## src/rtl/dtc_pkg.sv

```systemverilog
// Shared types and field helpers for the decision-tree stream engine.
// Optional class histogram is enabled by defining DTC_CLASS_HIST_EN.
package dtc_pkg;

    typedef enum logic [1:0] {
        IDLE,
        WALK,
        DONE
    } state_t;

    localparam int HIST_W = 16;

    function automatic int feat_w(int in_w);
        return (in_w > 1) ? $clog2(in_w) : 1;
    endfunction

    function automatic int node_w(int in_w, int aw);
        return 1 + feat_w(in_w) + 2 * aw;
    endfunction

    function automatic int lo_off();
        return 0;
    endfunction

    function automatic int hi_off(int aw);
        return aw;
    endfunction

    function automatic int feat_off(int aw);
        return 2 * aw;
    endfunction

    function automatic int br_off(int in_w, int aw);
        return 2 * aw + feat_w(in_w);
    endfunction

    localparam int DEF_IN_W = 8;
    localparam int DEF_AW   = 6;
    localparam int DEF_FW   = feat_w(DEF_IN_W);

    typedef struct packed {
        logic              is_branch;
        logic [DEF_FW-1:0] feat;
        logic [DEF_AW-1:0] hi;
        logic [DEF_AW-1:0] lo;
    } node_t;

    function automatic node_t mk_node(
        logic              br,
        logic [DEF_FW-1:0] feat,
        logic [DEF_AW-1:0] hi,
        logic [DEF_AW-1:0] lo
    );
        node_t n;
        n.is_branch = br;
        n.feat      = feat;
        n.hi        = hi;
        n.lo        = lo;
        return n;
    endfunction

endpackage

```

## src/rtl/dtc_stream_engine_if.sv

```systemverilog
// Config port plus feature-in / class-out valid/ready streams.
// Optional histogram ports (DTC_CLASS_HIST_EN) live on the top module.
interface dtc_stream_engine_if
    import dtc_pkg::*;
#(
    parameter int IN_W    = 8,
    parameter int CLS_W   = 2,
    parameter int NODE_AW = 6,
    parameter int NODE_W  = node_w(IN_W, NODE_AW)
);

    logic               cfg_we;
    logic [NODE_AW-1:0] cfg_addr;
    logic [NODE_W-1:0]  cfg_data;
    logic               cfg_ready;
    logic               in_valid;
    logic               in_ready;
    logic [IN_W-1:0]    in_data;
    logic               out_valid;
    logic               out_ready;
    logic [CLS_W-1:0]   out_class;
    logic               out_err;
    logic [NODE_AW:0]   out_hops;

    modport master (
        output cfg_we, cfg_addr, cfg_data,
        input  cfg_ready,
        output in_valid, in_data,
        input  in_ready,
        input  out_valid, out_class, out_err, out_hops,
        output out_ready
    );

    modport slave (
        input  cfg_we, cfg_addr, cfg_data,
        output cfg_ready,
        input  in_valid, in_data,
        output in_ready,
        output out_valid, out_class, out_err, out_hops,
        input  out_ready
    );

endinterface

```

## src/rtl/dtc_node_table.sv

```systemverilog
// Node table: register array, synchronous write and clear,
// combinational read of the node currently being walked.
module dtc_node_table #(
    parameter int AW = 6,
    parameter int W  = 16
) (
    input  logic          clk,
    input  logic          rst,
    input  logic          we,
    input  logic [AW-1:0] waddr,
    input  logic [W-1:0]  wdata,
    input  logic [AW-1:0] raddr,
    output logic [W-1:0]  rdata
);

    logic [W-1:0] mem [2**AW];

    // Reset wipes the whole model; otherwise a single-entry write.
    always_ff @(posedge clk) begin
        if (rst) begin
            for (int i = 0; i < 2**AW; i++) begin
                mem[i] <= '0;
            end
        end else if (we) begin
            mem[waddr] <= wdata;
        end
    end

    assign rdata = mem[raddr];

endmodule

```

## src/rtl/dtc_stream_engine.sv

```systemverilog
// Sequential table-driven decision-tree classifier, one node per cycle.
// Define DTC_CLASS_HIST_EN to add per-class 16-bit result counters.
module dtc_stream_engine
    import dtc_pkg::*;
#(
    parameter int IN_W     = 8,
    parameter int CLS_W    = 2,
    parameter int NODE_AW  = 6,
    parameter int MAX_HOPS = 16
) (
    input  logic clk,
    input  logic rst,
`ifdef DTC_CLASS_HIST_EN
    input  logic                          hist_clr,
    output logic [2**CLS_W*HIST_W-1:0]    hist_flat,
`endif
    dtc_stream_engine_if.slave bus
);

    localparam int FW     = feat_w(IN_W);
    localparam int NODE_W = node_w(IN_W, NODE_AW);
    localparam int HW     = NODE_AW + 1;
    localparam logic [HW-1:0] MAXH = HW'(MAX_HOPS);

    state_t state;
    state_t state_n;

    logic [IN_W-1:0]    data_q;
    logic [NODE_AW-1:0] cur;
    logic [HW-1:0]      hops;
    logic [CLS_W-1:0]   cls_q;
    logic               err_q;
    logic [HW-1:0]      hops_q;

    logic [NODE_W-1:0]  node;
    logic               n_br;
    logic [FW-1:0]      n_feat;
    logic [NODE_AW-1:0] n_hi;
    logic [NODE_AW-1:0] n_lo;
    logic               bit_v;
    logic [NODE_AW-1:0] nxt;

    logic in_rdy;
    logic accept;
    logic wr_en;
    logic load;
    logic step;
    logic fin;
    logic fin_err;

    assign n_br   = node[br_off(IN_W, NODE_AW)];
    assign n_feat = node[feat_off(NODE_AW) +: FW];
    assign n_hi   = node[hi_off(NODE_AW) +: NODE_AW];
    assign n_lo   = node[lo_off() +: NODE_AW];

    // Feature select; indices beyond the vector read as 0.
    always_comb begin
        bit_v = 1'b0;
        for (int i = 0; i < IN_W; i++) begin
            if (n_feat == FW'(i)) begin
                bit_v = data_q[i];
            end
        end
    end

    assign nxt = bit_v ? n_hi : n_lo;

    // Config wins over a same-cycle vector; table frozen while busy.
    assign in_rdy = (state == IDLE) && !bus.cfg_we;
    assign accept = bus.in_valid && in_rdy;
    assign wr_en  = bus.cfg_we && (state == IDLE);

    dtc_node_table #(
        .AW (NODE_AW),
        .W  (NODE_W)
    ) u_table (
        .clk   (clk),
        .rst   (rst),
        .we    (wr_en),
        .waddr (bus.cfg_addr),
        .wdata (bus.cfg_data),
        .raddr (cur),
        .rdata (node)
    );

    // State register.
    always_ff @(posedge clk) begin
        if (rst) begin
            state <= IDLE;
        end else begin
            state <= state_n;
        end
    end

    // Next state and datapath strobes.
    always_comb begin
        state_n = state;
        load    = 1'b0;
        step    = 1'b0;
        fin     = 1'b0;
        fin_err = 1'b0;
        unique case (state)
            IDLE: begin
                if (accept) begin
                    load    = 1'b1;
                    state_n = WALK;
                end
            end
            WALK: begin
                if (!n_br) begin
                    fin     = 1'b1;
                    state_n = DONE;
                end else if (hops == MAXH) begin
                    fin     = 1'b1;
                    fin_err = 1'b1;
                    state_n = DONE;
                end else begin
                    step = 1'b1;
                end
            end
            DONE: begin
                if (bus.out_ready) begin
                    state_n = IDLE;
                end
            end
            default: state_n = IDLE;
        endcase
    end

    // Walk registers and result capture; results hold through DONE.
    always_ff @(posedge clk) begin
        if (rst) begin
            data_q <= '0;
            cur    <= '0;
            hops   <= '0;
            cls_q  <= '0;
            err_q  <= 1'b0;
            hops_q <= '0;
        end else begin
            if (load) begin
                data_q <= bus.in_data;
                cur    <= '0;
                hops   <= '0;
            end
            if (step) begin
                cur  <= nxt;
                hops <= hops + 1'b1;
            end
            if (fin) begin
                cls_q  <= fin_err ? '0 : n_lo[CLS_W-1:0];
                err_q  <= fin_err;
                hops_q <= hops;
            end
        end
    end

    assign bus.cfg_ready = (state == IDLE);
    assign bus.in_ready  = in_rdy;
    assign bus.out_valid = (state == DONE);
    assign bus.out_class = cls_q;
    assign bus.out_err   = err_q;
    assign bus.out_hops  = hops_q;

`ifdef DTC_CLASS_HIST_EN
    logic [HIST_W-1:0] hist [2**CLS_W];

    // Saturating per-class count of good results; clear beats count.
    always_ff @(posedge clk) begin
        if (rst || hist_clr) begin
            for (int i = 0; i < 2**CLS_W; i++) begin
                hist[i] <= '0;
            end
        end else if ((state == DONE) && bus.out_ready && !err_q) begin
            if (hist[cls_q] != '1) begin
                hist[cls_q] <= hist[cls_q] + 1'b1;
            end
        end
    end

    for (genvar g = 0; g < 2**CLS_W; g++) begin : g_hist
        assign hist_flat[g*HIST_W +: HIST_W] = hist[g];
    end
`endif

endmodule

```

## src/flat_wrapper.sv

```systemverilog
// flat-port wrapper written by rule: the top's interface ports become plain ports
module dtc_stream_engine_flat import dtc_pkg::*;
#(
    parameter int IN_W     = 8,
    parameter int CLS_W    = 2,
    parameter int NODE_AW  = 6,
    parameter int MAX_HOPS = 16
)
  (clk, rst, bus_cfg_we, bus_cfg_addr, bus_cfg_data, bus_cfg_ready, bus_in_valid, bus_in_data, bus_in_ready, bus_out_valid, bus_out_class, bus_out_err, bus_out_hops, bus_out_ready);
  dtc_stream_engine_if #(.IN_W(IN_W), .CLS_W(CLS_W), .NODE_AW(NODE_AW)) bus_i ();
  input  logic clk;
  input  logic rst;
  input wire logic [$bits(bus_i.cfg_we)-1:0] bus_cfg_we;
  input wire logic [$bits(bus_i.cfg_addr)-1:0] bus_cfg_addr;
  input wire logic [$bits(bus_i.cfg_data)-1:0] bus_cfg_data;
  output wire logic [$bits(bus_i.cfg_ready)-1:0] bus_cfg_ready;
  input wire logic [$bits(bus_i.in_valid)-1:0] bus_in_valid;
  input wire logic [$bits(bus_i.in_data)-1:0] bus_in_data;
  output wire logic [$bits(bus_i.in_ready)-1:0] bus_in_ready;
  output wire logic [$bits(bus_i.out_valid)-1:0] bus_out_valid;
  output wire logic [$bits(bus_i.out_class)-1:0] bus_out_class;
  output wire logic [$bits(bus_i.out_err)-1:0] bus_out_err;
  output wire logic [$bits(bus_i.out_hops)-1:0] bus_out_hops;
  input wire logic [$bits(bus_i.out_ready)-1:0] bus_out_ready;
  assign bus_i.cfg_we = bus_cfg_we;
  assign bus_i.cfg_addr = bus_cfg_addr;
  assign bus_i.cfg_data = bus_cfg_data;
  assign bus_cfg_ready = bus_i.cfg_ready;
  assign bus_i.in_valid = bus_in_valid;
  assign bus_i.in_data = bus_in_data;
  assign bus_in_ready = bus_i.in_ready;
  assign bus_out_valid = bus_i.out_valid;
  assign bus_out_class = bus_i.out_class;
  assign bus_out_err = bus_i.out_err;
  assign bus_out_hops = bus_i.out_hops;
  assign bus_i.out_ready = bus_out_ready;
  dtc_stream_engine #(.IN_W(IN_W), .CLS_W(CLS_W), .NODE_AW(NODE_AW), .MAX_HOPS(MAX_HOPS)) u_core (.clk(clk), .rst(rst), .bus(bus_i));
endmodule
```

## config.mk

```make
export PLATFORM = asap7
export DESIGN_NAME = dtc_stream_engine_flat
export DESIGN_NICKNAME = d
export VERILOG_FILES = /design/src/rtl/dtc_pkg.sv /design/src/rtl/dtc_stream_engine_if.sv /design/src/rtl/dtc_node_table.sv /design/src/rtl/dtc_stream_engine.sv /design/src/flat_wrapper.sv
export SDC_FILE = /design/constraint.sdc
export NUM_CORES = 1
export LEC_CHECK = 0
export BUFFER_PORTS_ARGS = -buffer_cell BUFx2_ASAP7_75t_R
export CAP_MARGIN = 20
export CORE_MARGIN = 1
export CORE_UTILIZATION = 55
export CORNER = TC
export CTS_BUF_LIST = BUFx16f_ASAP7_75t_R
export DETAILED_ROUTE_END_ITERATION = 8
export PLACE_DENSITY = 0.73
export SLEW_MARGIN = 20
export SYNTH_ARGS = -nofsm -noshare
export SYNTH_HDL_FRONTEND = slang
export SYNTH_SLANG_ARGS = --single-unit
```

## constraint.sdc

```tcl
# times in ps, capacitances in fF
create_clock -name clk -period 500 [get_ports clk]
set_input_delay 75 -clock clk [delete_from_list [all_inputs] [get_ports clk]]
set_output_delay 75 -clock clk [all_outputs]
set_load 2 [all_outputs]
```

== Word-level counts from Yosys, hierarchy flattened ==
Memory sizes are Yosys's and may differ from the RTL's. A register that Yosys moved wholly into a read port is not among the register bits.
Index checks and enable logic that the tools add are counted.

* Add/sub/neg operators: 1
* Muxes and demuxes: 39
* Reductions and logical operators: 9
* Equality and inequality tests: 13

{| class="wikitable"
|+ Operators by type and width
! cell !! count
|-
| $mux 6 || 6
|-
| $mux 1 || 24
|-
| $mux 16 || 1
|-
| $reduce_or 16->1 || 1
|-
| $mux 7 || 2
|-
| $eq 3x3->1 const B || 4
|-
| $mux 2 || 5
|-
| $add 7x1->7 const B || 1
|-
| $eq 7x5->1 const B || 1
|-
| $eq 3x2->1 const B || 2
|-
| $pmux 2 s3 || 1
|-
| $ne 2x1->1 const B || 2
|-
| $eq 3x1->1 const B || 1
|-
| $logic_and 1x1->1 || 3
|-
| $logic_not 3->1 || 1
|-
| $ne 3x3->1 const B || 1
|-
| $reduce_and 3->1 || 1
|-
| $eq 2x1->1 const B || 1
|-
| $eq 2x2->1 const B || 1
|-
| $logic_not 2->1 || 1
|-
| $reduce_bool 2->1 || 1
|-
| $logic_not 1->1 || 1
|}

* Logic and storage cells: 70
* Output and inout port bits: 13
* Memories kept: 1
* Register bits after elaboration: 33
* Input bits: 35
* Memory bits (writable): 1024

{| class="wikitable"
|+ Memories
! memory !! words !! bits a word !! read ports !! clocked after memory_dff !! wr ports !! RTL line !! text
|-
| u_core.u_table.mem || 64 || 16 || 1 || 1 || 64 || dtc_node_table.sv:16 || <nowiki>logic [W-1:0] mem [2**AW];</nowiki>
|}

== Depth between registers and ports, before layout ==
Gate-level depths: netlist (run 1).

* Word-level depth: 13
* Mapped depth: 13
* Gate-level depth less buffers: 9

== Modules after synthesis ==
From an unflattened synthesis (run 1), not the netlist that was laid out.

* Cell total of the unflattened synthesis: 5701
* Area total of the unflattened synthesis: 754.398 um^2

{| class="wikitable"
|+ Modules (own cells, without submodules)
! module !! cells each !! sequential area each (um^2) !! instances !! area each (um^2)
|-
| dtc_node_table || 5486 || 298.598 || 1 || 728.169
|-
| dtc_stream_engine || 215 || 9.623 || 1 || 26.229
|}

== Least setup slack after synthesis (run 1) ==
OpenSTA, ideal clock, no wires.

* Path kind: register -> register
* Start point: reg (tool-made name)
* End point: reg u_core.hops_q[4] (netlist: u_core.bus.out_hops[4])
* Library setup time: 20.1 ps
* Clock period less this slack: 422.6 ps
* Cell stages (with the launch flop): 13
* Setup slack: 77.4 ps
* Arrival: 402.5 ps
* Path buffers: 3
* Required time: 479.9 ps
* Cell sequence: DFFHQNx1 -> BUFx6f -> BUFx3 -> NAND2x1 -> OA211x2 -> OR3x1 -> OA211x2 -> OR3x1 -> OA211x2 -> OA31x2 -> BUFx2 -> NAND2x1 -> OA211x2

{| class="wikitable"
|+ RTL lines
! what !! RTL line !! text
|-
| to (signal assigned) || dtc_stream_engine.sv:152 || <nowiki>hops_q <= hops;</nowiki>
|-
| to (decl) || dtc_stream_engine.sv:33 || <nowiki>logic [HW-1:0] hops_q;</nowiki>
|}

==> results of run 1 <==
-- cells by family (layout without fill, tap and decap cells) --
| family | count (synthesis) | after routing | synth area share, % |
|---|---|---|---|
| AO/OA/AOI/OAI | 2717 | 2717 | 38.7 |
| buffers and inverters | 1153 | 817 | 9.10 |
| AND/OR/NAND/NOR | 1065 | 1065 | 12.2 |
| flip-flops | 1063 | 1063 | 39.9 |
-- worst max path at each step --
stage / start / to / slack (ps) / cells past startpoint
4_1_cts: flip-flop / flip-flop / 15 / 10
2_1_floorplan: flip-flop / u_core.bus.out_hops[4] / 77 / 12
6_report: flip-flop / flip-flop / -5 / 11
3_3_place_gp: flip-flop / u_core.bus.out_class[1] / 15 / 12
3_5_place_dp: flip-flop / u_core.bus.out_class[1] / 17 / 12
5_1_grt: flip-flop / u_core.bus.out_class[1] / 3 / 10
-- cells in the mapped netlist, types with 40 or more instances --
master,count
OA21x2,1049
AND2x2,40
OR3x1,256
NAND2x1,545
DFFHQNx1,1063
AO21x1,79
OR2x2,42
OA211x2,461
BUFx2,661
INVx1,474
AND3x1,126
OAI21x1,1056
-- worst register-to-register path: stages (launching register included) --
cell and delay [ps]:
DFFHQNx3 84, BUFx6f 43, BUFx12f 42, NAND2x1 105, OA211x2 34, OR3x1 25
AND3x1 27, OR3x1 19, AND3x1 35, NOR2x1 25, NAND3x1 18, AO32x1 32
-- routing by layer --
layer | part of all wire (%) | wire length (um) | up-vias | global-route usage (%)
M7 | 0 | 0 | - | 0
M6 | 0.19 | 33 | 0 | 0.145
M5 | 1.4 | 246 | 10 | 1.40
M4 | 11 | 1810 | 191 | 2.45
M3 | 49 | 8290 | 2846 | 25.7
M2 | 39 | 6600 | 30200 | 31.6
M1 | - | - | 19900 | -
-- through the flow --
| stage | setup TNS, ps | hold WS (ps) | worst slack [ps] | cells |
|---|---|---|---|---|
| 6_report | -17.1 | 11.0 | -5.03 | 6008 |
| 2_1_floorplan | 0 | 61.6 | 77.4 | 5998 |
| 5_1_grt | 0 | 8.27 | 3.14 | 6008 |
| 3_5_place_dp | 0 | 58.5 | 16.8 | 5899 |
| 4_1_cts | 0 | 0.939 | 14.7 | 5999 |
| 3_3_place_gp | 0 | 58.3 | 14.6 | 5899 |
-- area by class of cell --
class                      instances  area [um^2]
clock buffer                      58         18.6
clock inverter                    42         2.35
fill                            7009          612
inverter                         477         21.1
multi-input combinational       3782          396
sequential                      1063          310
tap                              346         10.1
timing repair buffer             240         28.1
-- cells in the final DEF (no fill, tap or decap), types with 15 or more instances in the layout --
master,count
NOR2x1,16
OR2x2,42
AND3x1,126
OR3x1,255
OAI21x1,1056
OR4x1,16
BUFx2,46
DFFHQNx1,1058
OA21x2,1049
INVx2,23
OA211x2,461
BUFx16f,61
NAND2x1,545
AO21x1,79
AO32x1,16
INVx1,486
BUFx6f,67
AND2x2,40
AOI21x1,15
BUFx3,106
-- timing repair --
item / CTS / global route
gates resized for setup: 0 / 4
endpoints found under the setup margin: 0 / 19
hold buffers: 0 / 0
-- sequential cells by signal (all words and copies together) (netlist names), named ones only --
signal and cells:
u_core.bus.out_class 2, u_core.cur 6, u_core.u_table.mem 1024, u_core.bus.out_err 1
u_core.data_q 8, u_core.state 2, u_core.hops 7, u_core.bus.out_hops 7
-- power by group through the flow --
stage          registers, mW  clock network, mW  logic (mW)
3_3_place_gp            2.66                  0       0.203
2_1_floorplan           2.65                  0       0.182
4_1_cts                 2.57               1.71       0.204
3_5_place_dp            2.66                  0       0.204
5_1_grt                 2.56               1.77       0.222
6_report                2.57               1.70       0.213
==> flow_summary.yaml, run 1 <==
status:
  status: "finished with violations"
  violations: "negative setup slack"
worst_setup_path:
  start_kind: "flip-flop"
  path_class: "flip-flop to flip-flop"
  path_cells: "BUFx6f -> BUFx12f -> NAND2x1 -> OA211x2 -> OR3x1 -> AND3x1 -> OR3x1 -> AND3x1 -> NOR2x1 -> NAND3x1 -> AO32x1"
  path_delay_family: "simple AND/OR/NAND/NOR gates"
  ff2ff_path_depth: 11
  slowest_stage: "DFFHQNx3"
  crit_required_ps: 573
  endpoint_kind: "flip-flop"
  worstPathMaxFanout: 109
  arrival_ps: 578
  crit_buf_inv: 2
  slowest_delay_ps: 84
  reg2reg_slack_ps: -5
synthesis:
  synthArstFlopShare_pct: 0
  ys_top_cells_by_area: "DFFHQNx1, OAI21x1, OA21x2, OA211x2, BUFx2"
  syn_nets: 6033
  yosys_warnings: 1
  synth-seq-area-share_pct: 39.9
  synthCells: 5998
  synth.distinct_cells: 38
  synth_top_area_cell: "DFFHQNx1"
  avgSynthCellArea_um2: 0.129
  netlist_area_um2: 777
  ys_seq_elements: 1063
  synth_top_flop_cell: "DFFHQNx1"
  yosysTopAreaCellShare_pct: 39.9
pwr:
  comb_power_share_pct: 4.8
  pwr-share-seq_pct: 57.3
  switchingPower_mw: 1.05
  switching_share_pct: 23.4
  p_clk_share_pct: 38.0
  p_int_mw: 3.43
  max-vdd-ir-drop_mv: 4.28
  p_per_area_mw_per_mm2: 5700
  leakagePower_nw: 898
  p_total_mw: 4.48
clocking:
  root_buffer: "BUFx16f"
  clk_path_buf_depth: 3
  cts_tree: "built"
  cts_buffers: 55
  htreeDepth: 2
  post-cts-setup-buffers: 0
  clock_latency_ps: 97
  clk_pin_slew_worst_paths_ps: 20
  cts.sinks: 1063
timing:
  post-route-period-util_pct: 101
  grt_setup_unrepaired: "false"
  worst_slack_ps: -5.03
  worst_slew_pin_slew_ps: 301
  finalHoldViolations: 0
  fmax_mhz: 1980
  slew_viol_final: 0
  min_period_ps: 505
  setup_violations: 4
  relSlewSlack_pct: 6.01
  fin_skew_ps: 15.3
detailed_routing:
  drt_iter0_drc: 1294
  wl_um: 17000
  avgRoutedWirePerCell_um: 2.83
  ant_nets: 0
  vias_per_cell: 8.83
  num_vias: 53100
  dr.pass1.iters: 4
  drc: 0
finish:
  n_antenna_cell: 0
  area_delta_synth_final_pct: 1.24
  drive_gt1_share_pct: 34.4
  final_area_um2: 786
  fin_nets: 5654
  final_util_pct: 56.2
grt:
  grt_pass1_vias: 44600
  grt_pass1_wl_um: 25400
  grt_overflow_total: 0
  grt_max_degree: 125
  track_usage_pct: 12.6
min_path:
  hold_path.class: "input port to flip-flop"
  min-delay-start: "bus_out_ready"
  holdPathEnd: "u_core.state[1]"
  whs_path_depth: 3
job:
  maxCapViolations: 0
floorplanning:
  core-area_mm2: 0.00140
  dieArea_mm2: 0.00157
  fp-row-count: 138
  die_h_um: 39.6
  start_util_pct: 55.5
  ios: 48
  die_w_um: 39.6
placement:
  placed_area_um2: 762
  place_congestion: 0.618
  port_buffers: 47
  hpwl_um: 10700
Note: power is estimated with default switching activity, not from simulation.
==> run 2, diff against run 1 <==
- SYNTH_HIERARCHICAL: not set -> 1
- SYNTH_MINIMUM_KEEP_SIZE: not set -> 0
==> run 2 against run 1 <==
The run still ends with negative setup slack unresolved. Cell count decreased by 2.7%. Final area is 1.0% lower. Non-clock buffer count up 106. Register-to-register slack worse by 6 ps. Hold slack better by 2.1 ps. Core utilization up 1.1 points. Global-route usage is 0.67 points higher. Critical path depth increased by 3. Critical path type unchanged. Highest routed layer is now M5.
==> flow_summary.yaml, run 2 <==
synthesis:
  synth_common_cells: "DFFHQNx1, OAI21x1, OA21x2"
  synthAdderAreaFrac_pct: 0
  synth.most_common_cell: "DFFHQNx1"
  synthXorXnorAreaFrac_pct: 0.0213
  yosysTopAreaCellShare_pct: 40.9
  synthArstFlopShare_pct: 0
  syn_nets: 5736
  ys_top_cells_by_area: "DFFHQNx1, OAI21x1, OA21x2, NAND2x1, OA211x2"
  synth-seq-area-share_pct: 40.9
  synth_top_area_cell: "DFFHQNx1"
  synth_compound_area_share_pct: 38.2
  avgSynthCellArea_um2: 0.132
  synth_comb_area_leader: "compound AO/OA/AOI/OAI gates"
  synth.distinct_cells: 35
  synth_top_flop_cell: "DFFHQNx1"
  synthSimpleGateAreaFrac_pct: 11.8
  yosys_warnings: 34
  ys_seq_elements: 1057
  synthCells: 5701
  netlist_area_um2: 754
finish:
  final.fill_count: 6728
  n_antenna_cell: 0
  top_register: "u_core/u_table/mem"
  drive_gt1_share_pct: 36.7
  final_area_um2: 778
  largest_register_ffs: 1024
  reg_top3: "u_core/u_table/mem x1024, u_core/data_q x8"
  layout_common_cells: "DFFHQNx1, OAI21x1, OA21x2"
  area_delta_synth_final_pct: 3.17
  layout.cells.most_common: "DFFHQNx1"
  fin_nets: 5491
grt:
  grt_pass1_vias: 44100
  track_usage_pct: 13.3
  grt_max_degree: 117
  grt_overflow_total: 0
  grt_pass1_wl_um: 25800
pwr:
  comb_power_share_pct: 4.4
  p_clk_share_pct: 39.7
  switchingPower_mw: 1.10
  max-vdd-ir-drop_mv: 4.05
  leakagePower_nw: 897
  p_per_area_mw_per_mm2: 5870
  p_total_mw: 4.57
  pwr-share-seq_pct: 55.9
  p_int_mw: 3.47
  switching_share_pct: 24.1
worst_setup_path:
  endpoint_kind: "flip-flop"
  slowest_stage: "DFFHQNx2"
  reg2reg_to: "u_core/hops[3]"
  worstPathMaxFanout: 28
  path_class: "flip-flop to flip-flop"
  path_delay_family: "compound AO/OA/AOI/OAI gates"
  arrival_ps: 585
  crit_required_ps: 574
  cp_num_cells: 14
  startpoint: "u_core/cur[0]"
  crit_path_end: "u_core/hops[3]"
  ff2ff_path_depth: 14
  reg2reg_slack_ps: -11
  slowest_delay_ps: 78
  r2r-start: "u_core/cur[0]"
  path_cells: "INVx5 -> BUFx12f -> BUFx6f -> NAND2x1 -> AO33x2 -> OA21x2 -> OR5x1 -> AO21x1 -> INVx1 -> AO31x2 -> OA21x2 -> BUFx3 -> NAND2x1 -> AOI21x1"
  crit_buf_inv: 5
  start_kind: "flip-flop"
detailed_routing:
  vias_per_cell: 8.81
  ant_nets: 0
  drc: 0
  num_vias: 51500
  avgRoutedWirePerCell_um: 3.00
  wl_um: 17500
  dr.pass1.iters: 6
  drt_iter0_drc: 1342
placement:
  hpwl_um: 11500
  placed_area_um2: 748
  place_congestion: 0.587
  port_buffers: 47
floorplanning:
  core-area_mm2: 0.00136
  start_util_pct: 55.5
  die_w_um: 39.0
  dieArea_mm2: 0.00152
  die_h_um: 39.0
  ios: 48
  fp-row-count: 136
clocking:
  htreeDepth: 2
  root_buffer: "BUFx16f"
  clock_latency_ps: 93
  clk_pin_slew_worst_paths_ps: 18
  clk_path_buf_depth: 3
  cts.sinks: 1057
  cts_tree: "built"
  cts_buffers: 57
timing:
  finalHoldViolations: 0
  min_period_ps: 511
  fin_skew_ps: 12.3
  setup_violations: 18
  relSlewSlack_pct: 18.7
  worst_slew_pin_slew_ps: 260
  slew_viol_final: 0
  grt_setup_unrepaired: "true"
  worst_slack_ps: -10.6
  post-route-period-util_pct: 102
  fmax_mhz: 1960
min_path:
  hold_path.class: "input port to flip-flop"
status:
  violations: "negative setup slack"
  status: "finished with violations"
job:
  maxCapViolations: 0
[run 2: per-layer routing]
layer | share of wire [%] | track usage [%] | up-vias | wire, um
M7 | 0 | 0 | - | 0
M5 | 2.3 | 2.24 | 0 | 405
M1 | - | - | 19300 | -
M6 | 0 | 0 | 0 | 0
M2 | 39 | 33.6 | 29000 | 6760
M4 | 11 | 2.79 | 208 | 1990
M3 | 48 | 26.2 | 3078 | 8350
[run 2: how the worst min path moves through the flow]
stage | start | endpoint | cells past startpoint
floorplan | u_core/cur[0] | u_core/cur[0] | 2
global placement | u_core/cur[2] | u_core/cur[2] | 2
detailed placement | u_core/cur[4] | u_core/cur[4] | 2
CTS | bus_in_data[6] | u_core/data_q[6] | 2
global route | bus_in_data[6] | u_core/data_q[6] | 2
finish | bus_in_data[6] | u_core/data_q[6] | 2
[run 2: worst register-to-register path, stage by stage, from the launching register on]
cell and delay [ps]:
DFFHQNx2 78, INVx5 33, BUFx12f 32, BUFx6f 42, NAND2x1 20, AO33x2 43, OA21x2 27, OR5x1 52
AO21x1 31, INVx1 14, AO31x2 40, OA21x2 38, BUFx3 22, NAND2x1 9, AOI21x1 12
[run 2: metrics by stage]
step	setup slack [ps]	std cells	util, %	hold WS, ps	setup TNS [ps]
2_1_floorplan	7.23	5701	-	61.8	0
3_3_place_gp	-7.17	5707	55.1	64.8	-49.0
3_5_place_dp	-10.8	5707	55.1	63.3	-73.6
4_1_cts	-1.88	5826	57.0	0.158	-6.21
5_1_grt	-15.4	5846	57.3	5.58	-180
6_report	-10.6	5846	57.3	13.2	-139
[run 2: cell type report]
type | instances | area [um^2] | area share [%]
repair buffers | 346 | 38.2 | 4.90
repair inverters | 3 | 0.321 | 0.0412
clock inverters | 47 | 4.78 | 0.614
well taps | 341 | 9.94 | 1.28
clock buffers | 61 | 19.6 | 2.51
inverters | 423 | 18.8 | 2.41
flip-flops and latches | 1057 | 308 | 39.6
multi-input cells | 3568 | 378 | 48.6
[run 2: power groups by stage]
stage | Clock [mW] | Combinational (mW) | Sequential [mW]
after floorplan | 0 | 0.170 | 2.64
after global placement | 0 | 0.195 | 2.64
after detailed placement | 0 | 0.196 | 2.64
after CTS | 1.81 | 0.197 | 2.56
after global routing | 1.88 | 0.209 | 2.55
final | 1.81 | 0.202 | 2.55
[run 2: cells by family (layout without fill, tap and decap cells)]
family / after synthesis / after routing
AND/OR/NAND/NOR: 977 / 978
flip-flops: 1057 / 1057
XOR/XNOR: 1 / 1
AO/OA/AOI/OAI: 2589 / 2589
buffers and inverters: 1077 / 880
[run 2: repair_timing]
item,CTS,global route
gates resized for setup,20,26
endpoints found under the setup margin,16,19
gates cloned,4,4
hold buffers,2,0
hold endpoints to repair,2,0
setup buffers,5,13
pin swaps,3,22
==> run 3, diff against run 2 <==
- CTS_BUF_LIST: BUFx16f_ASAP7_75t_R -> BUFx8_ASAP7_75t_R BUFx16f_ASAP7_75t_R
- PLACE_DENSITY: 0.73 -> not set
- PLACE_DENSITY_LB_ADDON: not set -> 0.25
==> run 3 against run 2 <==
Sequential cell count did not move. Final area about the same. Sequential share of layout area hardly changed. Die area did not move. Combinational power about the same. The run ends with max-slew violations, negative setup slack unresolved. Sequential power is essentially flat. Hold slack got worse by 0.47 ps. Total power down 0.22%. Register-to-register slack got worse by 7 ps. Maximum frequency decreased by 1.4%. Critical endpoint is now u_core/bus.out_class[1].
==> flow_summary.yaml, run 3 (synthesis gave the netlist of run 2 again) <==
finish:
  top_register: "u_core/u_table/mem"
  area_delta_synth_final_pct: 3.25
  n_antenna_cell: 0
  final.fill_count: 6821
  layout_common_cells: "DFFHQNx1, OAI21x1, OA21x2"
  largest_register_ffs: 1024
  fin_nets: 5506
  layout.cells.most_common: "DFFHQNx1"
  drive_gt1_share_pct: 36.8
  final_util_pct: 57.3
  reg_top3: "u_core/u_table/mem x1024, u_core/data_q x8"
  fin_cells: 5856
clocking:
  cts.sinks: 1057
  root_buffer: "BUFx8"
  htreeDepth: 2
  cts_buffers: 57
  clk_pin_slew_worst_paths_ps: 18
  cts_tree: "built"
  clock_latency_ps: 112
  clk_path_buf_depth: 3
job:
  maxCapViolations: 0
worst_setup_path:
  path_class: "flip-flop to flip-flop"
  startpoint: "u_core/cur[0]"
  reg2reg_slack_ps: -18
  worstPathMaxFanout: 46
  start_kind: "flip-flop"
  r2r-start: "u_core/cur[0]"
  arrival_ps: 618
  crit_required_ps: 601
  endpoint_kind: "flip-flop"
placement:
  port_buffers: 47
  place_congestion: 0.607
  dp_cells: 5707
  hpwl_um: 11300
timing:
  min_period_ps: 518
  grt_setup_unrepaired: "true"
  finalHoldViolations: 0
  worst_slack_ps: -17.7
  post-route-period-util_pct: 104
  setup_violations: 11
  fmax_mhz: 1930
  relSlewSlack_pct: -42.0
  slew_viol_final: 99
  worst_slew_pin_slew_ps: 454
  fin_skew_ps: 13.1
pwr:
  leakagePower_nw: 900
  max-vdd-ir-drop_mv: 3.89
  p_per_area_mw_per_mm2: 5850
  p_total_mw: 4.56
detailed_routing:
  dr.pass1.iters: 6
  ant_nets: 0
  avgRoutedWirePerCell_um: 2.99
  vias_per_cell: 8.83
  wl_m4_um: 1930
  wl_m3_um: 8490
  drc: 0
  num_vias: 51700
  drt_iter0_drc: 1257
  wl_um: 17500
  wl_m2_um: 6770
status:
  violations: "max-slew violations, negative setup slack"
  status: "finished with violations"
grt:
  grt_pass1_wl_um: 25800
  track_usage_pct: 13.3
  grt_overflow_total: 0
  grt_pass1_vias: 44200
  grt_max_degree: 131
floorplanning:
  dieArea_mm2: 0.00152
  core-area_mm2: 0.00136
  ios: 48
  die_w_um: 39.0
  fp-row-count: 136
  die_h_um: 39.0
  start_util_pct: 55.5
min_path:
  min-delay-start: "bus_in_data[0]"
  hold_path.class: "input port to flip-flop"
run 3: where the power goes:
part           internal (mW)  switching (mW)  leakage [nW]
Combinational         0.0572           0.145           634
Sequential              2.53          0.0163           231
Clock                  0.919           0.884          35.1
Total                   3.51            1.05           900
run 3: what timing repair did:
action                                  4_1_cts  5_1_grt
endpoints found under the hold margin         9        0
gates cloned                                  7        3
endpoints found under the setup margin       18       18
pin swaps                                     5       28
gates resized for setup                      33       38
setup buffers                                12        9
hold buffers                                 10        0
run 3: per-stage QoR:
stage	setup TNS [ps]	setup WS [ps]	area [um^2]	hold slack (ps)
after global routing	-122	-13.0	779	2.35
after floorplan	0	7.23	754	61.8
after CTS	-4.94	-2.48	775	0.232
after detailed placement	-176	-23.4	748	64.2
final	-59.7	-17.7	779	12.7
after global placement	-143	-20.6	748	64.1
run 3: area by class of cell:
class	instances	area [um^2]	area share (%)
multi-input combinational	3568	378	48.6
sequential	1057	308	39.6
timing repair buffer	359	39.7	5.10
clock buffer	73	21.4	2.74
inverter	423	18.8	2.42
tap	341	9.94	1.28
clock inverter	30	1.76	0.226
timing repair inverter	5	0.554	0.0711
run 3: path summary, 6_finish.rpt:
kind                                                end  cells past startpoint
worst max-delay path            u_core/bus.out_class[1]                     14
worst min-delay path                   u_core/data_q[0]                      3
worst max register to register  u_core/bus.out_class[1]                     14
worst min register to register            u_core/cur[3]                      2
run 3: per-layer routing:
layer,part of all wire (%),global-route usage (%)
M2,39,33.1
M3,48,26.9
M4,11,2.96
M5,1.9,1.84
M6,0.017,0
M7,0,0
run 3: critical path, stage by stage (launching register included):
cell      delay [ps]
DFFHQNx2          69
BUFx6f            27
INVx8             12
BUFx6f            24
BUFx6f            27
BUFx5             48
NAND2x1           18
AO33x2            51
OA21x2            31
OR5x1             54
AO21x1            26
INVx1             17
OR3x1             20
OA21x2            22
NOR2x1            10
